The PDK used here is IHP SG13G2 with a modified .lib file: the timing, capacitance and power values were changed, while the .lef, .gds and wire RC files are unchanged. All results below are for the modified .lib, and differ from what the original PDK gives.

--- src/rtl/dmem_arbiter.sv ---
// -----------------------------------------------------------------------------
// dmem_arbiter
//
// Shares one byte-addressed data memory between two requesters:
//   port 0 - CPU load/store unit
//   port 1 - DMA / debug loader
//
// Every access occupies the arbiter for three cycles (IDLE -> ACCESS -> DONE).
// A grant is only possible in IDLE. When both ports request at once, the port
// that was not served last wins; after reset port 1 counts as last served, so
// port 0 wins the first tie. The granted payload is captured at grant time, so
// the requester may change or drop it afterwards.
//
// In ACCESS the captured address and write data drive the memory. Stores
// raise byte enables decoded from funct3[1:0]. Loads capture the extended
// mem_rd into the owner's rdata register at the end of ACCESS. In DONE the
// owner's done pulses for one cycle.
//
// Optional feature (compile-time macro): DMEM_ARB_MISALIGN_CHK_EN
//   defined   : misaligned halfword/word accesses and load funct3 011/110/111
//               are rejected - no write enables, owner rdata cleared,
//               err raised together with done.
//   undefined : no check, accesses go to memory as-is, err stays 0.
//
// Ports
//   CLK, RST_N          clock, asynchronous active-low reset
//   pX_req/we/funct3    request, store(1)/load(0), RISC-V size/sign code
//   pX_addr/pX_wdata    byte address, LSB-aligned store data
//   pX_gnt              combinational grant (IDLE only)
//   pX_done/pX_err      one-cycle completion pulse, fault flag valid with done
//   pX_rdata            extended load data, held until that port's next load
//   mem_we0..mem_we3    byte-lane write enables (ACCESS of a store only)
//   mem_a/mem_wd        captured address / write data
//   mem_rd              combinational read data from memory
// -----------------------------------------------------------------------------
module dmem_arbiter #(
    parameter int ADDRESS_WIDTH = 17,
    parameter int DATA_WIDTH    = 32
) (
    input  logic                     CLK,
    input  logic                     RST_N,
    input  logic                     p0_req,
    input  logic                     p0_we,
    input  logic [2:0]               p0_funct3,
    input  logic [ADDRESS_WIDTH-1:0] p0_addr,
    input  logic [DATA_WIDTH-1:0]    p0_wdata,
    output logic                     p0_gnt,
    output logic                     p0_done,
    output logic [DATA_WIDTH-1:0]    p0_rdata,
    output logic                     p0_err,
    input  logic                     p1_req,
    input  logic                     p1_we,
    input  logic [2:0]               p1_funct3,
    input  logic [ADDRESS_WIDTH-1:0] p1_addr,
    input  logic [DATA_WIDTH-1:0]    p1_wdata,
    output logic                     p1_gnt,
    output logic                     p1_done,
    output logic [DATA_WIDTH-1:0]    p1_rdata,
    output logic                     p1_err,
    output logic                     mem_we0,
    output logic                     mem_we1,
    output logic                     mem_we2,
    output logic                     mem_we3,
    output logic [ADDRESS_WIDTH-1:0] mem_a,
    output logic [DATA_WIDTH-1:0]    mem_wd,
    input  logic [DATA_WIDTH-1:0]    mem_rd
);

    typedef enum logic [1:0] {
        ST_IDLE   = 2'd0,
        ST_ACCESS = 2'd1,
        ST_DONE   = 2'd2
    } state_e;

    // Byte-lane enables for a store; funct3[2] carries no meaning for stores.
    function automatic logic [3:0] store_be(input logic [2:0] funct3);
        logic [3:0] be;
        case (funct3[1:0])
            2'b00:   be = 4'b0001;
            2'b01:   be = 4'b0011;
            default: be = 4'b1111;
        endcase
        return be;
    endfunction

    // Sign/zero extension of the raw memory word; unused codes behave as LW.
    function automatic logic [DATA_WIDTH-1:0] load_ext(input logic [2:0]            funct3,
                                                        input logic [DATA_WIDTH-1:0] rd);
        logic [DATA_WIDTH-1:0] v;
        case (funct3)
            3'b000:  v = {{(DATA_WIDTH-8){rd[7]}}, rd[7:0]};
            3'b001:  v = {{(DATA_WIDTH-16){rd[15]}}, rd[15:0]};
            3'b100:  v = {{(DATA_WIDTH-8){1'b0}}, rd[7:0]};
            3'b101:  v = {{(DATA_WIDTH-16){1'b0}}, rd[15:0]};
            default: v = rd;
        endcase
        return v;
    endfunction

`ifdef DMEM_ARB_MISALIGN_CHK_EN
    // Alignment fault: size from funct3[1:0], plus the reserved load codes.
    function automatic logic misaligned(input logic       we,
                                        input logic [2:0] funct3,
                                        input logic [1:0] addr_lo);
        logic bad;
        case (funct3[1:0])
            2'b00:   bad = 1'b0;
            2'b01:   bad = addr_lo[0];
            default: bad = (addr_lo != 2'b00);
        endcase
        bad = bad | (!we && ((funct3 == 3'b011) || (funct3[2:1] == 2'b11)));
        return bad;
    endfunction
`endif

    state_e                   state_q, state_d;
    logic                     owner_q, owner_d;   // 0 = port 0, 1 = port 1
    logic                     last_q, last_d;     // last served port
    logic                     we_q, we_d;
    logic [2:0]               funct3_q, funct3_d;
    logic [ADDRESS_WIDTH-1:0] addr_q, addr_d;
    logic [DATA_WIDTH-1:0]    wdata_q, wdata_d;
    logic [DATA_WIDTH-1:0]    rdata0_q, rdata0_d;
    logic [DATA_WIDTH-1:0]    rdata1_q, rdata1_d;
    logic                     err_q, err_d;
    logic                     win_s;
    logic                     misalign_s;
    logic [3:0]               mem_we_s;
    logic [DATA_WIDTH-1:0]    ld_val_s;

`ifdef DMEM_ARB_MISALIGN_CHK_EN
    assign misalign_s = misaligned(we_q, funct3_q, addr_q[1:0]);
`else
    assign misalign_s = 1'b0;
`endif

    // Next-state, grant, capture and write-enable decode.
    always_comb begin
        state_d  = state_q;
        owner_d  = owner_q;
        last_d   = last_q;
        we_d     = we_q;
        funct3_d = funct3_q;
        addr_d   = addr_q;
        wdata_d  = wdata_q;
        rdata0_d = rdata0_q;
        rdata1_d = rdata1_q;
        err_d    = err_q;
        win_s    = 1'b0;
        p0_gnt   = 1'b0;
        p1_gnt   = 1'b0;
        mem_we_s = 4'b0000;
        ld_val_s = {DATA_WIDTH{1'b0}};

        case (state_q)
            ST_IDLE: begin
                // Tie goes to the port not served last; a lone requester wins.
                if (p0_req && p1_req) begin
                    win_s = ~last_q;
                end else begin
                    win_s = p1_req;
                end
                // RST_N gating keeps grants low while reset is held.
                if (RST_N && (p0_req || p1_req)) begin
                    p0_gnt   = ~win_s;
                    p1_gnt   = win_s;
                    owner_d  = win_s;
                    last_d   = win_s;
                    we_d     = win_s ? p1_we     : p0_we;
                    funct3_d = win_s ? p1_funct3 : p0_funct3;
                    addr_d   = win_s ? p1_addr   : p0_addr;
                    wdata_d  = win_s ? p1_wdata  : p0_wdata;
                    state_d  = ST_ACCESS;
                end else begin
                    state_d  = ST_IDLE;
                end
            end
            ST_ACCESS: begin
                state_d = ST_DONE;
                err_d   = misalign_s;
                if (we_q && !misalign_s) begin
                    mem_we_s = store_be(funct3_q);
                end else begin
                    mem_we_s = 4'b0000;
                end
                // Loads capture extended data; a rejected access clears rdata.
                if (!we_q || misalign_s) begin
                    ld_val_s = misalign_s ? {DATA_WIDTH{1'b0}} : load_ext(funct3_q, mem_rd);
                    if (owner_q) begin
                        rdata1_d = ld_val_s;
                    end else begin
                        rdata0_d = ld_val_s;
                    end
                end else begin
                    ld_val_s = {DATA_WIDTH{1'b0}};
                end
            end
            ST_DONE: begin
                state_d = ST_IDLE;
            end
            default: begin
                state_d = ST_IDLE;
            end
        endcase
    end

    // State and datapath registers; reset aborts any access in flight.
    always_ff @(posedge CLK or negedge RST_N) begin
        if (!RST_N) begin
            state_q  <= ST_IDLE;
            owner_q  <= 1'b0;
            last_q   <= 1'b1;
            we_q     <= 1'b0;
            funct3_q <= 3'b000;
            addr_q   <= {ADDRESS_WIDTH{1'b0}};
            wdata_q  <= {DATA_WIDTH{1'b0}};
            rdata0_q <= {DATA_WIDTH{1'b0}};
            rdata1_q <= {DATA_WIDTH{1'b0}};
            err_q    <= 1'b0;
        end else begin
            state_q  <= state_d;
            owner_q  <= owner_d;
            last_q   <= last_d;
            we_q     <= we_d;
            funct3_q <= funct3_d;
            addr_q   <= addr_d;
            wdata_q  <= wdata_d;
            rdata0_q <= rdata0_d;
            rdata1_q <= rdata1_d;
            err_q    <= err_d;
        end
    end

    assign p0_done  = (state_q == ST_DONE) && !owner_q;
    assign p1_done  = (state_q == ST_DONE) &&  owner_q;
    assign p0_err   = p0_done && err_q;
    assign p1_err   = p1_done && err_q;
    assign p0_rdata = rdata0_q;
    assign p1_rdata = rdata1_q;
    assign mem_we0  = mem_we_s[0];
    assign mem_we1  = mem_we_s[1];
    assign mem_we2  = mem_we_s[2];
    assign mem_we3  = mem_we_s[3];
    assign mem_a    = addr_q;
    assign mem_wd   = wdata_q;

endmodule

--- config.mk ---
export PLATFORM = ihp-sg13g2
export DESIGN_NAME = dmem_arbiter
export DESIGN_NICKNAME = d
export VERILOG_FILES = /design/src/rtl/dmem_arbiter.sv
export SDC_FILE = /design/constraint.sdc
export NUM_CORES = 1
export LEC_CHECK = 0
export BUFFER_PORTS_ARGS = -buffer_cell sg13g2_buf_2
export CORE_ASPECT_RATIO = 0.7
export CORE_MARGIN = 22
export CORE_UTILIZATION = 46
export DETAILED_ROUTE_END_ITERATION = 6
export LIB_FILES = /design/modified/sg13g2_stdcell_typ_1p20V_25C.lib
export PLACE_DENSITY_LB_ADDON = 0.25
export SLEW_MARGIN = 20
export SYNTH_ARGS = -nofsm -noshare
export SYNTH_HDL_FRONTEND = slang
export SYNTH_SLANG_ARGS = --single-unit
--- constraint.sdc ---
create_clock -name CLK -period 1.4 [get_ports CLK]
set_clock_uncertainty 0.15 [all_clocks]
set_input_delay 0.28 -clock CLK [delete_from_list [all_inputs] [get_ports CLK]]
set_output_delay 0.28 -clock CLK [all_outputs]
set_load 0.005 [all_outputs]
--- ihp-sg13g2_excerpts/config.mk ---
# From ihp-sg13g2/config.mk (excerpt)
# The design's config.mk overrides what is set with ?=.
export DONT_USE_CELLS += \
sg13g2_lgcp_1 \
sg13g2_sighold \
sg13g2_slgcp_1 \
sg13g2_dfrbp_2
export CORE_MARGIN ?= 17.5
export PLACE_DENSITY ?= 0.65
export MIN_ROUTING_LAYER    ?= Metal2
export MAX_ROUTING_LAYER    ?= Metal5
--- ihp-sg13g2_excerpts/tech.lef ---
# From ihp-sg13g2/lef/sg13g2_tech.lef (excerpt)
LAYER Metal1
  TYPE ROUTING ;
  DIRECTION HORIZONTAL ;
  PITCH 0.42 ;
  WIDTH 0.16 ;
END Metal1
LAYER Metal2
  TYPE ROUTING ;
  DIRECTION VERTICAL ;
  PITCH 0.48 ;
  WIDTH 0.20 ;
END Metal2
LAYER Metal3
  TYPE ROUTING ;
  DIRECTION HORIZONTAL ;
  PITCH 0.42 ;
  WIDTH 0.20 ;
END Metal3
LAYER Metal4
  TYPE ROUTING ;
  DIRECTION VERTICAL ;
  PITCH 0.48 ;
  WIDTH 0.20 ;
END Metal4
LAYER Metal5
  TYPE ROUTING ;
  DIRECTION HORIZONTAL ;
  PITCH 0.42 ;
  WIDTH 0.20 ;
END Metal5
# From ihp-sg13g2/lef/sg13g2_stdcell.lef (excerpt)
SITE CoreSite
  CLASS CORE ;
  SIZE 0.48 BY 3.78 ;
END CoreSite
--- ihp-sg13g2_excerpts/setRC.tcl ---
# From ihp-sg13g2/setRC.tcl (excerpt)
# kohm/um and pF/um, for estimates until the routed wires are extracted.
set_layer_rc -layer Metal2 -resistance 2.53519E-03 -capacitance 1.69121E-04
set_layer_rc -layer Metal3 -resistance 1.54329E-03 -capacitance 1.82832E-04
set_layer_rc -layer Metal4 -resistance 6.31424E-04 -capacitance 1.66454E-04
set_layer_rc -layer Metal5 -resistance 6.84051E-04 -capacitance 8.57431E-05
set_wire_rc -signal -resistance 2.07259E-03 -capacitance 1.73072E-04
set_wire_rc -clock -resistance 2.48603E-03 -capacitance 1.44812E-04
--- ihp-sg13g2_excerpts/modified/cells.lib ---
/* modified .lib (not the original values) */
/* Excerpt of the modified library that the flow read. Cells: for some kinds of gate, the type with
   the most total area after synthesis of run 1. Some cells of the worst setup path after synthesis
   of run 1 are included. Some of that path's arcs have their delay table, with only the index
   points near the path's slews and loads. The other tables are samples, cut to their first index
   points. Everything else is left out. */
/* /design/modified/sg13g2_stdcell_typ_1p20V_25C.lib (modified) */
library (sg13g2_stdcell_typ_1p20V_25C) {
  delay_model : table_lookup;
  capacitive_load_unit (1,pf);
  leakage_power_unit : "1pW";
  time_unit : "1ns";
  voltage_unit : "1V";
  input_threshold_pct_fall : 50;
  input_threshold_pct_rise : 50;
  nom_voltage : 1.2;
  output_threshold_pct_fall : 50;
  output_threshold_pct_rise : 50;
  slew_lower_threshold_pct_fall : 20;
  slew_lower_threshold_pct_rise : 20;
  slew_upper_threshold_pct_fall : 80;
  slew_upper_threshold_pct_rise : 80;
  power_lut_template (POWER_7x7ds1) {
    variable_1 : input_transition_time;
    variable_2 : total_output_net_capacitance;
  }
  lu_table_template (TIMING_DELAY_7x7ds1) {
    variable_1 : input_net_transition;
    variable_2 : total_output_net_capacitance;
  }
  power_lut_template (passive_POWER_7x1ds1) {
    variable_1 : input_transition_time;
  }
  cell (sg13g2_a22oi_1) {
    area : 10.8486;
    cell_leakage_power : 137.476;
    pin (Y) {
      direction : "output";
      function : "!((A1*A2)+(B1*B2))";
      timing () {
        related_pin : "A1";
        timing_sense : negative_unate;
        timing_type : combinational;
        cell_rise (TIMING_DELAY_7x7ds1) {
          index_1 ("0.0186, 0.0966, 0.174");
          index_2 ("0.001, 0.0234");
          values ( \
            "0.0659719, 0.226371", \
            "0.100074, 0.267004", \
            "0.120354, 0.300826" \
          );
        }
      }
      internal_power () {
        related_pin : "B2";
        rise_power (POWER_7x7ds1) {
          index_1 ("0.0186, 0.0966");
          index_2 ("0.001, 0.0234, 0.039");
          values ( \
            "0.00259161, 0.00283633, 0.00282452", \
            "0.0023264, 0.00260987, 0.00267038" \
          );
        }
      }
    }
    pin (A1) {
      direction : "input";
      capacitance : 0.00270014;
    }
    pin (A2) {
      direction : "input";
      capacitance : 0.00269325;
    }
    pin (B1) {
      direction : "input";
      capacitance : 0.00264295;
    }
    pin (B2) {
      direction : "input";
      capacitance : 0.00262339;
    }
  }
  cell (sg13g2_and2_1) {
    area : 9.072;
    cell_leakage_power : 213.296;
    pin (X) {
      direction : "output";
      function : "(A*B)";
      timing () {
        related_pin : "A";
        timing_sense : positive_unate;
        timing_type : combinational;
        cell_rise (TIMING_DELAY_7x7ds1) {
          index_1 ("0.0186, 0.0966, 0.174");
          index_2 ("0.001, 0.0234, 0.039");
          values ( \
            "0.0769051, 0.156695, 0.207391", \
            "0.114245, 0.195164, 0.245772", \
            "0.138749, 0.220626, 0.271496" \
          );
        }
      }
    }
    pin (A) {
      direction : "input";
      capacitance : 0.00277139;
    }
    pin (B) {
      direction : "input";
      capacitance : 0.00276437;
    }
  }
  cell (sg13g2_buf_1) {
    area : 7.2576;
    cell_leakage_power : 157.753;
    pin (X) {
      direction : "output";
      function : "A";
    }
    pin (A) {
      direction : "input";
      capacitance : 0.00235393;
    }
  }
  cell (sg13g2_buf_2) {
    area : 9.072;
    pin (X) {
      direction : "output";
      function : "A";
      timing () {
        related_pin : "A";
        timing_sense : positive_unate;
        timing_type : combinational;
        cell_rise (TIMING_DELAY_7x7ds1) {
          index_1 ("0.0186, 0.0966");
          index_2 ("0.001, 0.0468, 0.078");
          values ( \
            "0.0465367, 0.104748, 0.141073", \
            "0.077612, 0.13672, 0.173005" \
          );
        }
      }
    }
    pin (A) {
      direction : "input";
      capacitance : 0.00272403;
    }
  }
  cell (sg13g2_dfrbpq_1) {
    area : 48.9888;
    cell_leakage_power : 816.826;
    pin (Q) {
      direction : "output";
      function : "IQ";
      timing () {
        related_pin : "CLK";
        timing_sense : non_unate;
        timing_type : rising_edge;
        cell_rise (TIMING_DELAY_7x7ds1) {
          index_1 ("0.0186, 0.0966");
          index_2 ("0.001, 0.0234, 0.039");
          values ( \
            "0.15006, 0.212694, 0.254277", \
            "0.186128, 0.249314, 0.291009" \
          );
        }
      }
    }
    pin (CLK) {
      direction : "input";
      capacitance : 0.00221574;
      internal_power () {
        rise_power (passive_POWER_7x1ds1) {
          index_1 ("0.0186, 0.0966");
          values ( \
            "0.0115991, 0.0111935" \
          );
        }
      }
    }
    pin (D) {
      direction : "input";
      capacitance : 0.0011357;
    }
    pin (RESET_B) {
      direction : "input";
      capacitance : 0.00406933;
    }
    ff (IQ,IQN) {
      clear : "RESET_B'";
      clocked_on : "CLK";
      next_state : "D";
    }
  }
  cell (sg13g2_inv_1) {
    area : 5.4432;
    cell_leakage_power : 123.486;
    pin (Y) {
      direction : "output";
      function : "!(A)";
      timing () {
        related_pin : "A";
        timing_sense : negative_unate;
        timing_type : combinational;
        cell_fall (TIMING_DELAY_7x7ds1) {
          index_1 ("0.0186, 0.0966, 0.174");
          index_2 ("0.001, 0.0234, 0.039");
          values ( \
            "0.0218722, 0.079363, 0.117269", \
            "0.0436526, 0.129635, 0.17103", \
            "0.0554475, 0.167085, 0.215789" \
          );
        }
      }
    }
    pin (A) {
      direction : "input";
      capacitance : 0.00318287;
    }
  }
  cell (sg13g2_mux2_1) {
    area : 18.144;
    cell_leakage_power : 401.533;
    pin (X) {
      direction : "output";
      function : "(!S*A0)+(S*A1)";
      timing () {
        related_pin : "A0";
        timing_sense : positive_unate;
        timing_type : combinational;
        cell_rise (TIMING_DELAY_7x7ds1) {
          index_1 ("0.0186, 0.0966, 0.174");
          index_2 ("0.001, 0.0234");
          values ( \
            "0.0793178, 0.150218", \
            "0.114972, 0.186207", \
            "0.139235, 0.211366" \
          );
        }
      }
    }
    pin (A0) {
      direction : "input";
      capacitance : 0.00275274;
    }
    pin (A1) {
      direction : "input";
      capacitance : 0.00285576;
    }
    pin (S) {
      direction : "input";
      capacitance : 0.00499981;
    }
  }
  cell (sg13g2_nand2b_1) {
    area : 9.072;
    pin (Y) {
      direction : "output";
      function : "!(!A_N*B)";
      timing () {
        related_pin : "B";
        timing_sense : negative_unate;
        timing_type : combinational;
        cell_fall (TIMING_DELAY_7x7ds1) {
          index_1 ("0.0186, 0.0966, 0.174");
          index_2 ("0.001, 0.0234");
          values ( \
            "0.0257417, 0.0901041", \
            "0.041595, 0.114217", \
            "0.0512896, 0.135205" \
          );
        }
      }
    }
    pin (A_N) {
      direction : "input";
      capacitance : 0.00257851;
    }
    pin (B) {
      direction : "input";
      capacitance : 0.00347918;
    }
  }
  cell (sg13g2_nand3b_1) {
    area : 12.7008;
    cell_leakage_power : 133.179;
    pin (Y) {
      direction : "output";
      function : "!(!A_N*B*C)";
      internal_power () {
        related_pin : "C";
        rise_power (POWER_7x7ds1) {
          index_1 ("0.0186, 0.0966");
          index_2 ("0.001, 0.0234, 0.039");
          values ( \
            "0.00264279, 0.00266119, 0.00262268", \
            "0.00242187, 0.00254896, 0.0025305" \
          );
        }
      }
    }
    pin (A_N) {
      direction : "input";
      capacitance : 0.00255594;
    }
    pin (B) {
      direction : "input";
      capacitance : 0.00341905;
    }
    pin (C) {
      direction : "input";
      capacitance : 0.00343832;
    }
  }
  cell (sg13g2_nor2_1) {
    area : 7.2576;
    cell_leakage_power : 162.53;
    pin (Y) {
      direction : "output";
      function : "!(A+B)";
    }
    pin (A) {
      direction : "input";
      capacitance : 0.00328393;
    }
    pin (B) {
      direction : "input";
      capacitance : 0.00315258;
    }
  }
  cell (sg13g2_nor3_1) {
    area : 9.072;
    pin (Y) {
      direction : "output";
      function : "!(A+B+C)";
      timing () {
        related_pin : "A";
        timing_sense : negative_unate;
        timing_type : combinational;
        cell_rise (TIMING_DELAY_7x7ds1) {
          index_1 ("0.0186, 0.0966");
          index_2 ("0.001, 0.0234");
          values ( \
            "0.0729283, 0.261822", \
            "0.097223, 0.287835" \
          );
        }
      }
    }
    pin (A) {
      direction : "input";
      capacitance : 0.00325186;
    }
    pin (B) {
      direction : "input";
      capacitance : 0.00326404;
    }
    pin (C) {
      direction : "input";
      capacitance : 0.00313066;
    }
  }
  cell (sg13g2_o21ai_1) {
    area : 9.072;
    cell_leakage_power : 162.099;
    pin (Y) {
      direction : "output";
      function : "!((A1+A2)*B1)";
      timing () {
        related_pin : "A1";
        timing_sense : negative_unate;
        timing_type : combinational;
        cell_rise (TIMING_DELAY_7x7ds1) {
          index_1 ("0.0186, 0.0966, 0.174");
          index_2 ("0.001, 0.0234, 0.039");
          values ( \
            "0.0581521, 0.194555, 0.287956", \
            "0.082953, 0.222748, 0.316395", \
            "0.0990791, 0.246876, 0.340865" \
          );
        }
      }
    }
    pin (A1) {
      direction : "input";
      capacitance : 0.00401214;
    }
    pin (A2) {
      direction : "input";
      capacitance : 0.00397531;
    }
    pin (B1) {
      direction : "input";
      capacitance : 0.00381946;
    }
  }
  cell (sg13g2_tielo) {
    area : 7.2576;
    cell_leakage_power : 58.4265;
    pin (L_LO) {
      direction : "output";
      function : "0";
    }
  }
}
Results with the modified .lib:
Use of the excerpt's cells after synthesis of run 1
{ "synth_cell_usage": {"columns": ["cell", "n", "area_um2"], "rows": [
  ["dfrbpq_1", 121, 5927.6],
  ["a22oi_1", 69, 748.6],
  ["nand3b_1", 53, 673.1],
  ["mux2_1", 33, 598.8],
  ["o21ai_1", 62, 562.5],
  ["inv_1", 81, 440.9],
  ["buf_1", 24, 174.2],
  ["buf_2", 19, 172.4],
  ["nor2_1", 21, 152.4],
  ["and2_1", 4, 36.3],
  ["nor3_1", 3, 27.2],
  ["nand2b_1", 2, 18.1],
  ["tielo", 1, 7.3],
  ["types not in the excerpt (10)", 70, 800.2],
  ["all cells", 563, 10339.5]
]} }

Slew, load and delay along the worst setup path after synthesis of run 1
OpenSTA, ideal clock, no wires.
{ "synth_launch": {"path_kind": "in2out", "port_arrival_ns": 0.2800} }
{ "synth_path_arcs": {"columns": ["cell", "pins", "edge_in_out", "input_transition_ns", "fanout", "load_pF", "arc_delay_ns", "t_out_ns"], "rows": [
  ["inv_1", "A to Y", "rise to fall", 0.0000, 1, 0.0033, 0.0219, 0.3019],
  ["nor3_1", "A to Y", "fall to rise", 0.0149, 1, 0.0028, 0.0867, 0.3886],
  ["buf_2", "A to X", "rise to rise", 0.0746, 9, 0.0236, 0.0979, 0.4864],
  ["nand2b_1", "B to Y", "rise to fall", 0.0501, 1, 0.0037, 0.0403, 0.5267],
  ["buf_4", "A to X", "fall to fall", 0.0268, 10, 0.0302, 0.0719, 0.5986],
  ["buf_2", "A to X", "fall to fall", 0.0314, 10, 0.0272, 0.0849, 0.6835],
  ["nor2_1", "A to Y", "fall to rise", 0.0447, 1, 0.0050, 0.0700, 0.7535]
]} }
{ "synth_path_end": {"arrival_ns": 0.7535, "required_ns": 0.9700, "path_slack_ns": 0.2165} }

Results with the modified .lib:
==> results of run 1 <==
## metal layers
metal | vias to the layer above | part of all wire | wire [um] | track usage
Metal1 | 2768 | - | - | -
Metal2 | 2511 | 0.54 | 15400 | 0.252
Metal3 | 87 | 0.44 | 12400 | 0.156
Metal4 | 0 | 0.017 | 492 | 0
Metal5 | - | 0 | 0 | 0
## state kept, by name, summed over array words and instances, names as in the netlist
name / flops
mem_a: 17
we_q: 1
state_q: 2
funct3_q: 3
last_q: 1
owner_q: 1
mem_wd: 32
p1_rdata: 32
p0_rdata: 32
## layout by cell type (no fill, tap or decap)
master                  n
sg13g2_a22oi_1         69
sg13g2_nor2b_1          1
sg13g2_nand2_1          4
sg13g2_nor2_2           1
sg13g2_buf_2          276
sg13g2_and2_2           1
sg13g2_dfrbpq_2         1
sg13g2_and2_1           3
sg13g2_buf_16          16
sg13g2_nand3b_1        53
sg13g2_dfrbpq_1       120
sg13g2_and3_1           1
sg13g2_nor3_2           1
sg13g2_inv_1           81
sg13g2_a21oi_1         49
sg13g2_nand2b_1         2
sg13g2_nor2b_2          1
sg13g2_inv_2            1
sg13g2_mux2_1          33
sg13g2_dlygate4sd3_1    1
sg13g2_buf_4            8
sg13g2_buf_1           86
sg13g2_tielo            2
sg13g2_nor3_1           2
sg13g2_buf_8           34
sg13g2_o21ai_1         62
sg13g2_nand3_1          2
sg13g2_nor2_1          20
## cell families after synthesis
logic type	Yosys count	share of synthesized area
compound gates	180	0.170
buf+inv	136	0.103
flops	121	0.573
mux	33	0.0579
other cells	1	0.000702
simple gates	92	0.0956
## worst max-delay path, cell delays in order, from the launching register on
cell	delay (ps)
sg13g2_dfrbpq_2	180
sg13g2_nor2b_2	110
sg13g2_and2_2	150
sg13g2_and2_1	130
sg13g2_buf_2	70
## stage by stage
stage                     TNS, ps  setup slack (ps)  utilization  std cells  total power [mW]
after floorplan                 0               217            -        564              8.20
after global routing        -39.6             -20.8        0.651        931              16.0
final                           0              43.4        0.651        931              15.4
after global placement          0              70.8        0.579        870              9.92
after detailed placement        0              22.8        0.579        870              10.0
after CTS                       0              21.0        0.650        929              15.4
## final cells by class
type	instances	area (um2)
inverter	82	448
tie	2	14.5
fill	1088	7790
clock buffer	56	1550
sequential	121	5930
timing repair buffer	365	3230
multi-input combinational	305	3360
## path summary, 6_finish.rpt
kind / start / endpoint / depth (start not counted)
min in group asynchronous: RST_N / p0_rdata[18] / 2
setup reg to reg: state_q[0] / p0_rdata[23] / 8
hold / removal: mem_rd[5] / p0_rdata[5] / 2
hold reg to reg: p0_rdata[24] / p0_rdata[24] / 2
max in group asynchronous: RST_N / p0_rdata[8] / 6
setup / recovery: state_q[0] / mem_we2 / 4
## where the power goes
group	switching (mW)	internal [mW]
Sequential	0.494	6.69
Clock	1.26	4.11
Combinational	1.20	1.59
## timing repair
item / CTS / global route
pin swaps: 1 / 1
setup endpoints to repair: 3 / 7
resized for setup: 1 / 3
setup buffers: 2 / 2
hold buffers: 1 / 0
endpoints found under the hold margin: 1 / 0
==> out/results.tsv, run 1 <==
metric	value	unit
clk_root_buffer_cell	sg13g2_buf_8	
detail_route.vias_per_cell	5.76	
synthFlopType	sg13g2_dfrbpq_1	
grt_pass1_wl	42.5	mm
cts.htree.levels	5	
worst_hold_slack	24.9	ps
die_w	223	um
fraction_of_the_yosys_area_taken_by_sequential_cells	0.573	
timing.final.crit_share	0.969	
synthDistinctLibCells	23	
synthesis_to_layout_area_growth	40.6	%
power.density_cell_area	1060	mW/mm2
vias	5366	
relSlewSlack	0.892	
final_layout_size_suffix_gt1_frac	0.365	
ys_top_cells_by_count	sg13g2_dfrbpq_1, sg13g2_inv_1, sg13g2_a22oi_1	
synth_area_leader_cell	sg13g2_dfrbpq_1	
detailedRoute.firstIterationViolations	212	
leftover_overflow_at_the_end_of_global_routing	0	
status	complete, but fails checks	
post-route-drc-count	0	
drtAntennaViolNets	0	
postSynthRegisterBits	121	
clock-sinks	121	
tritoncts	built	
syn_avg_cell_area	18.4	um2
timing.reg2reg.setup_slack	70	ps
endpoint_kind	output pin	
gp_congestion	0.599	
crit_arrival	930	ps
synthesis.yosys.warnings	1	
antenna-diode-count	0	
synth_area_leaders	sg13g2_dfrbpq_1, sg13g2_a22oi_1, sg13g2_nand3b_1	
grt_start_max_net_pins	17	
initial_core_util	0.463	
maxCapViolCount	0	
drt_wl_total	28.3	mm
static-leakage-power	716	nW
report.final.setup_viol	0	
grt_antenna_before_repair	0	
worst_ir_drop_vdd	9.90	mV
drt-pass1-iter-count	4	
design.die.area	0.0378	mm2
post_dp_cell_area	0.0129	mm2
wire_per_inst	30.4	um
half_perimeter_wire_length_of_the_detailed_placement_result	23.1	mm
rsz_0062_raised_after_global_routing	true	
tap_cells	0	
mappedNetlistArea	0.0103	mm2
synth.most_common_cell	sg13g2_dfrbpq_1	
vias_in_the_first_global_route	5839	
floorplan.core_area	0.0223	mm2
slew_viol_final	0	
layout.cell_area.non_filler	0.0145	mm2
critPathLaunchType	register	
holdCritPathClass	input pin to register	
final-hold-violation-count	0	
port-buffer-count	262	
clkSlewWorstSetupHoldPaths	20	ps
nNetsFinal	1068	
design.portCount	265	
timing_worst_slew_pin_value	270	ps
crit_required	970	ps
worst_setup_path_category	register to output pin	
max-clock-path-buffers	3	
synth.top_cell.area_share	0.573	
synth_cells	563	
global_route.usage.total	0.0989	
period_needed	1360	ps
failing_checks	max-fanout violations	
fanout_violations	1	
timing.critical_path.fanout_max	4	
die_h	169	um
numCtsBuffers	49	
max_clock_freq	737	MHz
worstSkewPairLatency	290	ps
row_count	33	
Note: power is estimated with default switching activity, not from simulation.
==> run 2, diff against run 1 <==
--- a/config.mk
+++ b/config.mk
@@ -6,7 +6,6 @@
 export NUM_CORES = 1
 export LEC_CHECK = 0
 export BUFFER_PORTS_ARGS = -buffer_cell sg13g2_buf_2
-export CORE_ASPECT_RATIO = 0.7
 export CORE_MARGIN = 22
 export CORE_UTILIZATION = 46
 export DETAILED_ROUTE_END_ITERATION = 6
Results with the modified .lib:
==> out/results.tsv, run 2 (synthesis results as in run 1) <==
metric	value	unit	change
status	complete, but fails checks		
failing_checks	max-fanout violations		
vias	5429		+1.2%
half_perimeter_wire_length_of_the_detailed_placement_result	23.2	mm	+0.41%
r2r_start	state_q[0]		
gp_congestion	0.630		+5.1%
numCtsBuffers	49		unchanged
worstSkewPairLatency	290	ps	about the same
row_count	39		+18%
critPathBufInv	1		unchanged
layout.area.seq	0.00593	mm2	unchanged
worst_ir_drop_vdd	14.1	mV	+42%
timing.final.crit_share	0.979		+0.0104
die_h	194	um	+14%
crit_required	970	ps	about the same
filler_cell_count	1058		-2.8%
slew_viol_final	0		unchanged
clock-sinks	121		unchanged
relSlewSlack	0.893		+0.00105
clkSlewWorstSetupHoldPaths	20	ps	about the same
power.net_switching	2.98	mW	+0.79%
design.die.area	0.0376	mm2	-0.56%
timing_worst_slew_pin_value	268	ps	-2.64 ps
rsz_0062_raised_after_global_routing	true		
most_common_library_cell_in_the_layout_ignoring_fill_and_taps	sg13g2_buf_2		
power.density_cell_area	1060	mW/mm2	+0.14%
layout.core_utilization	0.659		+0.00812
hp-start	mem_rd[5]		
total_power	15.4	mW	+0.23%
synthesis_to_layout_area_growth	40.7	%	about the same
detail_route.vias_per_cell	5.84		+1.3%
wl_metal4	594	um	+21%
drtAntennaViolNets	0		unchanged
wire_per_inst	30.7	um	+1.0%
internal_cell_power	12.4	mW	about the same
comb_power_share	0.184		+0.002
max-clock-path-buffers	3		unchanged
routedLengthmetal2	14.9	mm	-3.2%
antenna-diode-count	0		unchanged
cts.htree.levels	5		unchanged
final_layout_size_suffix_gt1_frac	0.360		-0.00498
holdCritPathClass	input pin to register		
initial_core_util	0.468		+0.00537
sequentialPowerShare	0.467		about the same
crit_arrival	940	ps	about the same
wl_metal3	13.1	mm	+5.2%
p_sw_frac	0.194		+0.00107
maxCapViolCount	0		unchanged
layout_common_cells	sg13g2_buf_2, sg13g2_dfrbpq_1, sg13g2_buf_1		
nNetsFinal	1067		-0.094%
worst_path_max_delay_cell	sg13g2_dfrbpq_2		
cells_after_dpl	867		-0.34%
fanout_violations	1		unchanged
critPathTopFamily	simple AND/OR/NAND/NOR gates		
grt_antenna_before_repair	0		unchanged
critical_path.cell_chain	nor2b_2 > and2_2 > and2_1 > buf_2		
multi_input_comb_area	0.00335	mm2	-0.11%
final-hold-violation-count	0		unchanged
maximum_cell_stage_delay_along_the_critical_path	170	ps	about the same
critPathLaunchType	register		
clk_root_buffer_cell	sg13g2_buf_8		
static-leakage-power	702	nW	-2.0%
max_clock_freq	729	MHz	-1.1%
final_critical_path_setup_slack	28.9	ps	-14.5 ps
drt-pass1-iter-count	4		unchanged
drt_wl_total	28.5	mm	+0.92%
global_route.usage.total	0.0994		+0.000528
timing.critical_path.fanout_max	4		unchanged
worst_setup_path_category	register to output pin		
post-route-drc-count	0		unchanged
floorplan.core_area	0.0221	mm2	-1.1%
design.portCount	265		unchanged
layout.cells.non_filler	930		-0.11%
detailedRoute.firstIterationViolations	331		+56%
crit_path_start	state_q[0]		
endpoint_kind	output pin		
vias_in_the_first_global_route	5718		-2.1%
tap_cells	0		unchanged
route.top_layer_used	Metal4		
grt_pass1_wl	41.5	mm	-2.5%
leftover_overflow_at_the_end_of_global_routing	0		unchanged
clock_power_share	0.349		about the same
port-buffer-count	262		unchanged
placement.setup.worst_slack	68.2	ps	+45.4 ps
tritoncts	built		
post_dp_cell_area	0.0129	mm2	about the same
die_w	194	um	-13%
report.final.setup_viol	0		unchanged
period_needed	1370	ps	+14.5 ps
layout.cell_area.non_filler	0.0146	mm2	about the same
grt_start_max_net_pins	17		unchanged
==> run 2: path summary, 6_finish.rpt <==
| check | end | slack (ps) | cells past startpoint |
|---|---|---|---|
| setup / recovery | mem_we3 | 30 | 4 |
| max in group asynchronous | p1_rdata[20] | 390 | 5 |
| min in group asynchronous | p1_rdata[14] | 190 | 2 |
| hold / removal | p0_rdata[5] | 20 | 2 |
| setup reg to reg | p0_rdata[19] | 150 | 6 |
| hold reg to reg | p0_rdata[17] | 140 | 2 |
==> run 2: power groups by stage <==
stage	clock, mW	sequential, mW	combinational [mW]
after detailed placement	0	7.20	2.84
after global placement	0	7.17	2.77
final	5.38	7.18	2.83
after global routing	5.59	7.28	3.11
after floorplan	0	7.10	1.10
after CTS	5.41	7.19	2.86
==> run 2: what timing repair did <==
action,CTS,global route
hold endpoints to repair,0,2
setup buffers,3,2
endpoints found under the setup margin,4,4
hold buffers,0,2
resized for setup,2,2
pin swaps,1,1
==> run 2: cell type report <==
cell class | instances | share of cell area
repair buffers | 364 | 0.223
inverters | 82 | 0.0308
flip-flops and latches | 121 | 0.407
clock buffers | 56 | 0.107
tie cells | 2 | 0.000998
multi-input cells | 305 | 0.231
==> run 2: per-stage QoR <==
step | TNS (ps) | hold WS [ps]
6_report | 0 | 23.1
5_1_grt | -142 | 1.36
4_1_cts | 0 | 1.77
3_5_place_dp | 0 | 127
3_3_place_gp | 0 | 135
2_1_floorplan | 0 | 106
==> run 2: metal layers <==
metal / vias up / global-route usage
Metal1: 2769 / -
Metal2: 2562 / 0.244
Metal3: 98 / 0.161
Metal4: 0 / 0.00278
Metal5: - / 0
==> run 3, diff against run 2 <==
--- a/config.mk
+++ b/config.mk
@@ -7,7 +7,7 @@
 export LEC_CHECK = 0
 export BUFFER_PORTS_ARGS = -buffer_cell sg13g2_buf_2
 export CORE_MARGIN = 22
-export CORE_UTILIZATION = 46
+export CORE_UTILIZATION = 45
 export DETAILED_ROUTE_END_ITERATION = 6
 export LIB_FILES = /design/modified/sg13g2_stdcell_typ_1p20V_25C.lib
 export PLACE_DENSITY_LB_ADDON = 0.25
==> constraint.sdc (replaced) <==
create_clock -name CLK -period 1.2 [get_ports CLK]
set_clock_uncertainty 0.15 [all_clocks]
set_input_delay 0.24 -clock CLK [delete_from_list [all_inputs] [get_ports CLK]]
set_output_delay 0.24 -clock CLK [all_outputs]
set_load 0.005 [all_outputs]
Results with the modified .lib:
==> out/results.tsv, run 3 (synthesis results as in run 1) <==
metric	value	unit	change
crit_required	810	ps	-160 ps
endpoint_kind	output pin		
timing.critical_path.fanout_max	3		-1
drt_wl_total	30.3	mm	+6.0%
port-buffer-count	262		unchanged
timing.hold.worst_path_depth	3		+1
worst_ir_drop_vdd	19.3	mV	+37%
total_power	18.3	mW	+19%
tritoncts	built		
die_h	196	um	+0.86%
clock_power_share	0.346		-0.003
failing_checks	max-fanout violations, negative setup slack		
period_needed	1340	ps	
clkSlewWorstSetupHoldPaths	20	ps	about the same
wire_per_inst	31.3	um	+1.9%
post-route-drc-count	0		unchanged
critPathTopFamily	simple AND/OR/NAND/NOR gates		
vias	5670		+4.4%
final_layout_size_suffix_gt1_frac	0.395		+0.0348
critPathLaunchType	register		
half_perimeter_wire_length_of_the_detailed_placement_result	23.8	mm	+2.6%
gp_congestion	0.651		+3.3%
slew_viol_final	0		unchanged
grt_start_max_net_pins	17		unchanged
max-clock-path-buffers	3		unchanged
critical_path.cell_chain	nor2b_2 > and2_2 > and2_1 > buf_2		
routedLengthmetal2	16.0	mm	+7.7%
maximum_cell_stage_delay_along_the_critical_path	170	ps	about the same
grt_pass1_wl	44.3	mm	+6.9%
final.setup.tns	-663	ps	-663 ps
synthesis_to_layout_area_growth	47.8	%	
power.density_cell_area	1190	mW/mm2	+13%
crit_arrival	950	ps	about the same
drt-pass1-iter-count	4		unchanged
fanout_violations	1		unchanged
holdCritPathClass	input pin to register		
clock-sinks	121		unchanged
grt_antenna_before_repair	0		unchanged
relSlewSlack	0.929		+0.0358
global_route.usage.total	0.102		+0.00284
timing.final.crit_share	1.12		
row_count	39		unchanged
design.die.area	0.0383	mm2	+1.7%
tap_cells	0		unchanged
detail_route.vias_per_cell	5.86		+0.44%
power.net_switching	3.63	mW	+22%
maxCapViolCount	0		unchanged
status	complete, but fails checks		
final_critical_path_setup_slack	-140	ps	-169 ps
clk_root_buffer_cell	sg13g2_buf_8		
layout.cells.non_filler	967		+4.0%
final-hold-violation-count	0		unchanged
wl_metal3	13.6	mm	+3.8%
die_w	196	um	+0.86%
p_sw_frac	0.199		+0.00505
most_common_library_cell_in_the_layout_ignoring_fill_and_taps	sg13g2_buf_2		
worst_path_max_delay_cell	sg13g2_dfrbpq_1		
drtAntennaViolNets	0		unchanged
cts.htree.levels	5		unchanged
critPathBufInv	1		unchanged
post_dp_cell_area	0.0132	mm2	+2.0%
antenna-diode-count	0		unchanged
vias_in_the_first_global_route	5889		+3.0%
sequentialPowerShare	0.459		-0.008
report.final.setup_viol	6		+6
placement.setup.worst_slack	-47.1	ps	-115 ps
comb_power_share	0.195		+0.011
path_depth	4		unchanged
max_clock_freq	746	MHz	
layout_common_cells	sg13g2_buf_2, sg13g2_dfrbpq_1, sg13g2_inv_1, sg13g2_buf_1, sg13g2_a22oi_1		
design.portCount	265		unchanged
worstSkewPairLatency	300	ps	about the same
static-leakage-power	692	nW	-1.4%
layout.cell_area.non_filler	0.0153	mm2	+5.0%
leftover_overflow_at_the_end_of_global_routing	0		unchanged
initial_core_util	0.464		-0.00446
r2r_cells	8		+2
detailedRoute.firstIterationViolations	303		-8.5%
nNetsFinal	1104		+3.5%
rsz_0062_raised_after_global_routing	true		
numCtsBuffers	49		unchanged
cells_after_dpl	885		+2.1%
floorplan.core_area	0.0223	mm2	+0.96%
internal_cell_power	14.6	mW	+18%
timing_worst_slew_pin_value	178	ps	-89.7 ps
worst_setup_path_category	register to output pin		
wl_metal4	659	um	+11%
-- run 3: final timing paths --
check	start	to	slack (ps)
min	p1_wdata[5]	mem_wd[5]	20
max in group asynchronous	RST_N	mem_a[5]	330
min in group asynchronous	RST_N	mem_wd[16]	60
max reg2reg	state_q[0]	p1_rdata[16]	20
min reg2reg	p0_rdata[24]	p0_rdata[24]	150
max	state_q[0]	mem_we3	-140
-- run 3: power groups by stage --
stage | combinational, mW | clock, mW | sequential [mW]
6_report | 3.57 | 6.31 | 8.38
3_3_place_gp | 3.31 | 0 | 8.34
2_1_floorplan | 1.29 | 0 | 8.28
5_1_grt | 3.87 | 6.57 | 8.50
4_1_cts | 3.52 | 6.34 | 8.39
3_5_place_dp | 3.39 | 0 | 8.39
-- run 3: layout make-up --
cell class	instances	area (um2)
fillers	1022	7000
flip-flops and latches	121	5930
repair buffers	401	3920
multi-input cells	305	3420
clock buffers	56	1550
inverters	82	452
tie cells	2	14.5
-- run 3: routing by layer --
layer | up-vias | global-route usage | part of all wire
Metal3 | 145 | 0.164 | 0.45
Metal2 | 2690 | 0.256 | 0.53
Metal1 | 2835 | - | -
Metal4 | 0 | 0 | 0.022
Metal5 | - | 0 | 0
-- run 3: worst min-delay path: stages --
cell,delay [ps]
sg13g2_buf_2,50
sg13g2_o21ai_1,80
sg13g2_a22oi_1,60
-- run 3: repair_timing --
item	4_1_cts	5_1_grt
gates resized for setup	21	23
hold endpoints to repair	15	6
hold buffers	9	6
setup endpoints to repair	6	89
pin swaps	29	10
setup buffers	16	5
-- run 3: per-stage QoR --
| step | hold WS (ps) | util |
|---|---|---|
| floorplan | 106 | - |
| global placement | 128 | 0.591 |
| global route | 4.49 | 0.686 |
| CTS | 1.17 | 0.678 |
| detailed placement | 128 | 0.591 |
| finish | 22.7 | 0.686 |
